--- src/rtl/mem_responder.sv ---
// Unified instruction/data memory with a valid/ready request channel and a
// fixed-latency, single-cycle response pulse; little-endian byte/half/word access.
module mem_responder #(
  parameter int    DEPTH_WORDS = 64,
  parameter int    LATENCY     = 2,
  parameter string MEMFILE     = ""
) (
  input  logic        clk,
  input  logic        reset,
  input  logic        req_valid,
  output logic        req_ready,
  input  logic        req_we,
  input  logic [1:0]  req_size,
  input  logic [31:0] req_adr,
  input  logic [31:0] req_wdata,
  output logic        rsp_valid,
  output logic [31:0] rsp_rdata,
  output logic        rsp_err
);

  localparam int AW = $clog2(DEPTH_WORDS);
  localparam int CW = (LATENCY > 1) ? $clog2(LATENCY) : 1;

  typedef enum logic [1:0] {IDLE, BUSY, RESP} state_e;

  state_e          state_q, state_d;
  logic [CW-1:0]   cnt_q, cnt_d;
  logic            we_q;
  logic [1:0]      size_q;
  logic [AW+1:0]   adr_q;
  logic [31:0]     wdata_q;
  logic [31:0]     mem [DEPTH_WORDS];

  logic            accept;
  logic            in_resp;
  logic            align_err;
  logic [AW-1:0]   word_idx;
  logic [31:0]     rd_word;
  logic [31:0]     rd_shifted;
  logic [31:0]     rd_data;
  logic [3:0]      byte_en;
  logic [31:0]     wdata_lanes;
  logic            unused_adr_hi;

  // Upper address bits are intentionally dropped so accesses wrap.
  assign unused_adr_hi = ^req_adr[31:AW+2];

  always_ff @(posedge clk) begin
    if (!reset) begin
      state_q <= IDLE;
      cnt_q   <= '0;
    end else begin
      state_q <= state_d;
      cnt_q   <= cnt_d;
    end
  end

  always_ff @(posedge clk) begin
    if (accept) begin
      we_q    <= req_we;
      size_q  <= req_size;
      adr_q   <= req_adr[AW+1:0];
      wdata_q <= req_wdata;
    end
  end

  always_comb begin
    state_d = state_q;
    cnt_d   = cnt_q;
    case (state_q)
      IDLE: begin
        if (req_valid) begin
          cnt_d   = CW'(LATENCY - 1);
          state_d = (LATENCY > 1) ? BUSY : RESP;
        end
      end
      BUSY: begin
        cnt_d = cnt_q - CW'(1);
        if (cnt_q == CW'(1)) state_d = RESP;
      end
      RESP:    state_d = IDLE;
      default: state_d = IDLE;
    endcase
  end

  always_comb begin
    req_ready = (state_q == IDLE);
    accept    = req_ready && req_valid && reset;
    // An asserted reset suppresses the response so aborted transactions stay silent.
    in_resp   = (state_q == RESP) && reset;

    align_err = (size_q == 2'b11)
             || ((size_q == 2'b10) && (adr_q[1:0] != 2'b00))
             || ((size_q == 2'b01) && adr_q[0]);

    word_idx   = adr_q[AW+1:2];
    rd_word    = mem[word_idx];
    rd_shifted = rd_word >> {adr_q[1:0], 3'b000};
    case (size_q)
      2'b00:   rd_data = {24'h0, rd_shifted[7:0]};
      2'b01:   rd_data = {16'h0, rd_shifted[15:0]};
      default: rd_data = rd_word;
    endcase

    case (size_q)
      2'b00:   byte_en = 4'b0001 << adr_q[1:0];
      2'b01:   byte_en = adr_q[1] ? 4'b1100 : 4'b0011;
      2'b10:   byte_en = 4'b1111;
      default: byte_en = 4'b0000;
    endcase

    case (size_q)
      2'b00:   wdata_lanes = {4{wdata_q[7:0]}};
      2'b01:   wdata_lanes = {2{wdata_q[15:0]}};
      default: wdata_lanes = wdata_q;
    endcase

    rsp_valid = in_resp;
    rsp_err   = in_resp && align_err;
    rsp_rdata = (in_resp && !align_err && !we_q) ? rd_data : 32'h0;
  end

  always_ff @(posedge clk) begin
    if (in_resp && we_q && !align_err) begin
      for (int b = 0; b < 4; b++) begin
        if (byte_en[b]) mem[word_idx][8*b +: 8] <= wdata_lanes[8*b +: 8];
      end
    end
  end

endmodule

--- config.mk ---
export PLATFORM = asap7
export DESIGN_NAME = mem_responder
export DESIGN_NICKNAME = d
export VERILOG_FILES = /design/src/rtl/mem_responder.sv
export SDC_FILE = /design/constraint.sdc
export NUM_CORES = 2
export LEC_CHECK = 0
export BUFFER_PORTS_ARGS = -buffer_cell BUFx2_ASAP7_75t_R
export CORE_ASPECT_RATIO = 0.8
export CORE_MARGIN = 0.5
export CORE_UTILIZATION = 55
export CORNER = WC
export CTS_BUF_LIST = BUFx4_ASAP7_75t_R
export DETAILED_ROUTE_END_ITERATION = 12
export PLACE_DENSITY = 0.73
export SETUP_SLACK_MARGIN = 5.0
export SLEW_MARGIN = 20
export SYNTH_ARGS = -nofsm -noshare
export SYNTH_HDL_FRONTEND = slang
export SYNTH_SLANG_ARGS = --single-unit
--- constraint.sdc ---
# times in ps, capacitances in fF
create_clock -name clk -period 794 [get_ports clk]
set_input_delay 119.1 -clock clk [delete_from_list [all_inputs] [get_ports clk]]
set_output_delay 119.1 -clock clk [all_outputs]
set_load 3 [all_outputs]
==> flow_metrics.env <==
export IMPL_dr_total_vias=104563
export IMPL_relSlewSlack_pct=-3.74
export IMPL_crit_type="register to primary output"
export IMPL_multi_input_comb_area_um2=724
export IMPL_grt_max_degree=74
export IMPL_path_cells="BUFx12f, CKINVDCx16, BUFx12f, BUFx12f, NAND2x1, OA211x2, OR4x1, OA211x2, OA222x2, AO22x1, AO32x1, BUFx3"
export IMPL_hold_violations=0
export IMPL_insertedDiodeCount=0
export IMPL_slowest_delay_ps=131
export IMPL_cts_htree_levels=5
export IMPL_crit_family="compound AO/OA/AOI/OAI gates"
export IMPL_p_clk_share_pct=30.2
export IMPL_register_area_um2=613
export IMPL_fp_dieH_um=47.0
export IMPL_postSynthCellCount=11317
export IMPL_yosysSeqAreaShare_pct=42.2
export IMPL_p_int_uw=4030
export IMPL_fmax_mhz=947
export IMPL_drc_errors=0
export IMPL_setup_ws_ps=-262
export IMPL_path_buf_inv=5
export IMPL_wirelength_um=37600
export IMPL_core_area_um2=2630
export IMPL_routedWlPerCell_um=3.13
export IMPL_place_congestion=0.610
export IMPL_synth_area_top_cells="DFFHQNx1, NAND2x1, AO21x1"
export IMPL_grt_pass1_wl_um=54200
export IMPL_grt_pass1_vias=90089
export IMPL_drv_cap=0
export IMPL_grt_total_usage_pct=15.9
export IMPL_hpwl_um=24700
export IMPL_path_common_cell="BUFx12f"
export IMPL_syn_to_final_growth_pct=4.49
export IMPL_drv_slew=20
export IMPL_swShare_pct=32.0
export IMPL_clk_pin_slew_ps=29
export IMPL_pin_count=105
export IMPL_hold_path_class="input pin to register"
export IMPL_rsz0062_at_grt="true"
export IMPL_wl_m3_um=16900
export IMPL_clockRootBuffer="BUFx4"
export IMPL_fin_total_pwr_uw=5950
export IMPL_portBuffers=80
export IMPL_dp_cells=11246
export IMPL_num_rows=170
export IMPL_status="finished, violations left"
export IMPL_final_cells=12041
export IMPL_yosys_area_top_type_share_pct=42.2
export IMPL_syn_nets=11387
export IMPL_tritoncts="built"
export IMPL_clock_skew_ps=28.0
export IMPL_ys_warn_count=1
export IMPL_syn_cell_area_um2=1450
export IMPL_wl_m2_um=13300
export IMPL_arrival_ps=937
export IMPL_synth_seq_cells=2100
export IMPL_syn_avg_cell_area_um2=0.128
export IMPL_m4_wirelength_um=6310
export IMPL_worst_pin_slew_ps=332
export IMPL_p_comb_share_pct=27.0
export IMPL_finalCritPeriodShare_pct=133
export IMPL_die_w_um=58.4
export IMPL_critical_path_required_ps=675
export IMPL_synth_main_ff_cell="DFFHQNx1"
export IMPL_clock_path_buffers=4
export IMPL_cts_sinks=2100
export IMPL_worst_ir_drop_vdd_mv=1.97
export IMPL_critPathMaxFanout=9
export IMPL_crit_slowest_cell="DFFHQNx3"
export IMPL_violations="max-slew violations, negative setup slack"
export IMPL_period_minus_slack_ps=1056
export IMPL_nets=11382
export IMPL_power_frac_seq_pct=42.8
export IMPL_setup_viol=32
export IMPL_hold_worst_slack_ps=21.1
export IMPL_drive_gt1_share_pct=32.6
export IMPL_initial_core_util_pct=55.1
export IMPL_pwr_density_cell_nw_per_um2=3920
export IMPL_vias_per_cell=8.68
export IMPL_fill_cells=12700
export IMPL_clock_latency_ps=234
export IMPL_ant_nets=0
export IMPL_firstDrtPassIters=5
export IMPL_drtIter0Drc=2698
export IMPL_grt_ovfl_total=0
export IMPL_cp_end_kind="primary output"
export IMPL_ys_types=40
export IMPL_startpoint_type="register"
export IMPL_p_leak_uw=19.7
export IMPL_numCtsBuffers=356
export IMPL_dieArea_um2=2740
export IMPL_synth_area_leader_cell="DFFHQNx1"
export IMPL_switchingPower_uw=1900
export IMPL_async_flop_share_pct=0
export IMPL_highest_layer="M6"
-- metrics by stage --
stage / setup slack, ps / util (%) / cell area [µm²] / TNS (ps)
after floorplan: 103 / - / 1450 / 0
after global placement: -21.3 / 54.4 / 1430 / -247
after detailed placement: -29.0 / 54.4 / 1430 / -260
after CTS: -266 / 57.4 / 1510 / -7222
after global routing: -291 / 57.6 / 1520 / -8093
final: -262 / 57.6 / 1520 / -7035
-- synth_stat cells (all sizes together), types with 124 or more instances --
master	instances
AO21	1373
OA21	738
OR2	244
DFFHQN	2100
OA211	706
AOI21	388
BUF	1171
INV	580
AND2	542
NAND2	1404
AND3	297
OR4	124
NOR2	1086
OR3	149
AOI211	144
-- worst paths after layout --
check             startpoint       endpoint  slack, ps  cells after the start
setup / recovery    register  rsp_rdata[15]       -262                     12
hold / removal    req_adr[5]       register         21                      5
setup reg to reg   size_q[1]    mem[50][10]         63                      9
hold reg to reg   mem[42][1]     mem[42][1]         76                      1
-- timing repair --
item	in CTS	in global routing
setup endpoints to repair	32	32
gates resized for setup	180	29
hold buffers	175	6
gates cloned	12	0
pin swaps	25	12
hold endpoints to repair	52	8
setup buffers	8	2
-- routing by layer --
metal  vias up  track usage (%)
M7           -                0
M6           0                0
M5          17             3.02
M4         919             6.06
M3        8419             30.1
M2       57184             38.9
M1       38024                -
-- power by group through the flow --
stage | Sequential, µW | Combinational [µW] | Clock, µW
floorplan | 2600 | 1130 | 0
global placement | 2630 | 1490 | 0
detailed placement | 2630 | 1490 | 0
CTS | 2550 | 1570 | 1790
global route | 2550 | 1650 | 1890
finish | 2550 | 1610 | 1800
-- sequential cells by signal (all words and copies together) (netlist names), named ones only --
| signal | count |
|---|---|
| adr_q | 8 |
| cnt_q | 1 |
| mem | 2048 |
| size_q | 2 |
| state_q | 2 |
| wdata_q | 32 |
| we_q | 1 |
-- worst register-to-register path, stage by stage (launching register included) --
cell,delay [ps]
DFFHQNx2,142
INVx1,71
AND3x1,52
AO21x1,25
AND3x1,41
BUFx6f,49
BUFx6f,79
AND3x1,162
NOR2x1,49
AO21x1,40
-- cell type report --
| class | count | share of cell area (%) |
|---|---|---|
| clock buffers | 511 | 3.44 |
| clock inverters | 64 | 0.246 |
| inverters | 580 | 1.72 |
| multi-input cells | 7466 | 47.7 |
| flip-flops and latches | 2100 | 40.4 |
| well taps | 512 | 0.984 |
| repair buffers | 806 | 5.44 |
| repair inverters | 2 | 0.0519 |
-- cells in the final DEF (no fill, tap or decap), types with 9 or more instances in the layout --
cell	count
OA33x2	34
BUFx3	108
AO21x2	9
BUFx5	27
OR4x1	124
DFFHQNx3	11
INVx2	65
OAI21x1	73
BUFx12f	51
BUFx2	457
AOI21x1	388
AO221x1	24
AO21x1	1364
INVx1	574
NAND2x1	1403
BUFx4f	32
OR2x2	242
OA211x2	706
BUFx6f	122
AND3x1	295
AO22x1	12
AO32x1	22
OA21x2	738
AOI211x1	144
DFFHQNx1	2086
OR3x1	149
BUFx4	515
OR5x1	15
AO33x2	46
NOR2x1	1086
AND2x2	535
-- kinds of logic after synthesis --
| family | Yosys count | share of synthesized area [%] |
|---|---|---|
| simple gates | 3871 | 23.5 |
| compound gates | 3594 | 26.3 |
| flops | 2100 | 42.2 |
| buf+inv | 1751 | 8.01 |
| xor+xnor | 1 | 0.0110 |
No activity file was read; power rests on OpenSTA's default activity.
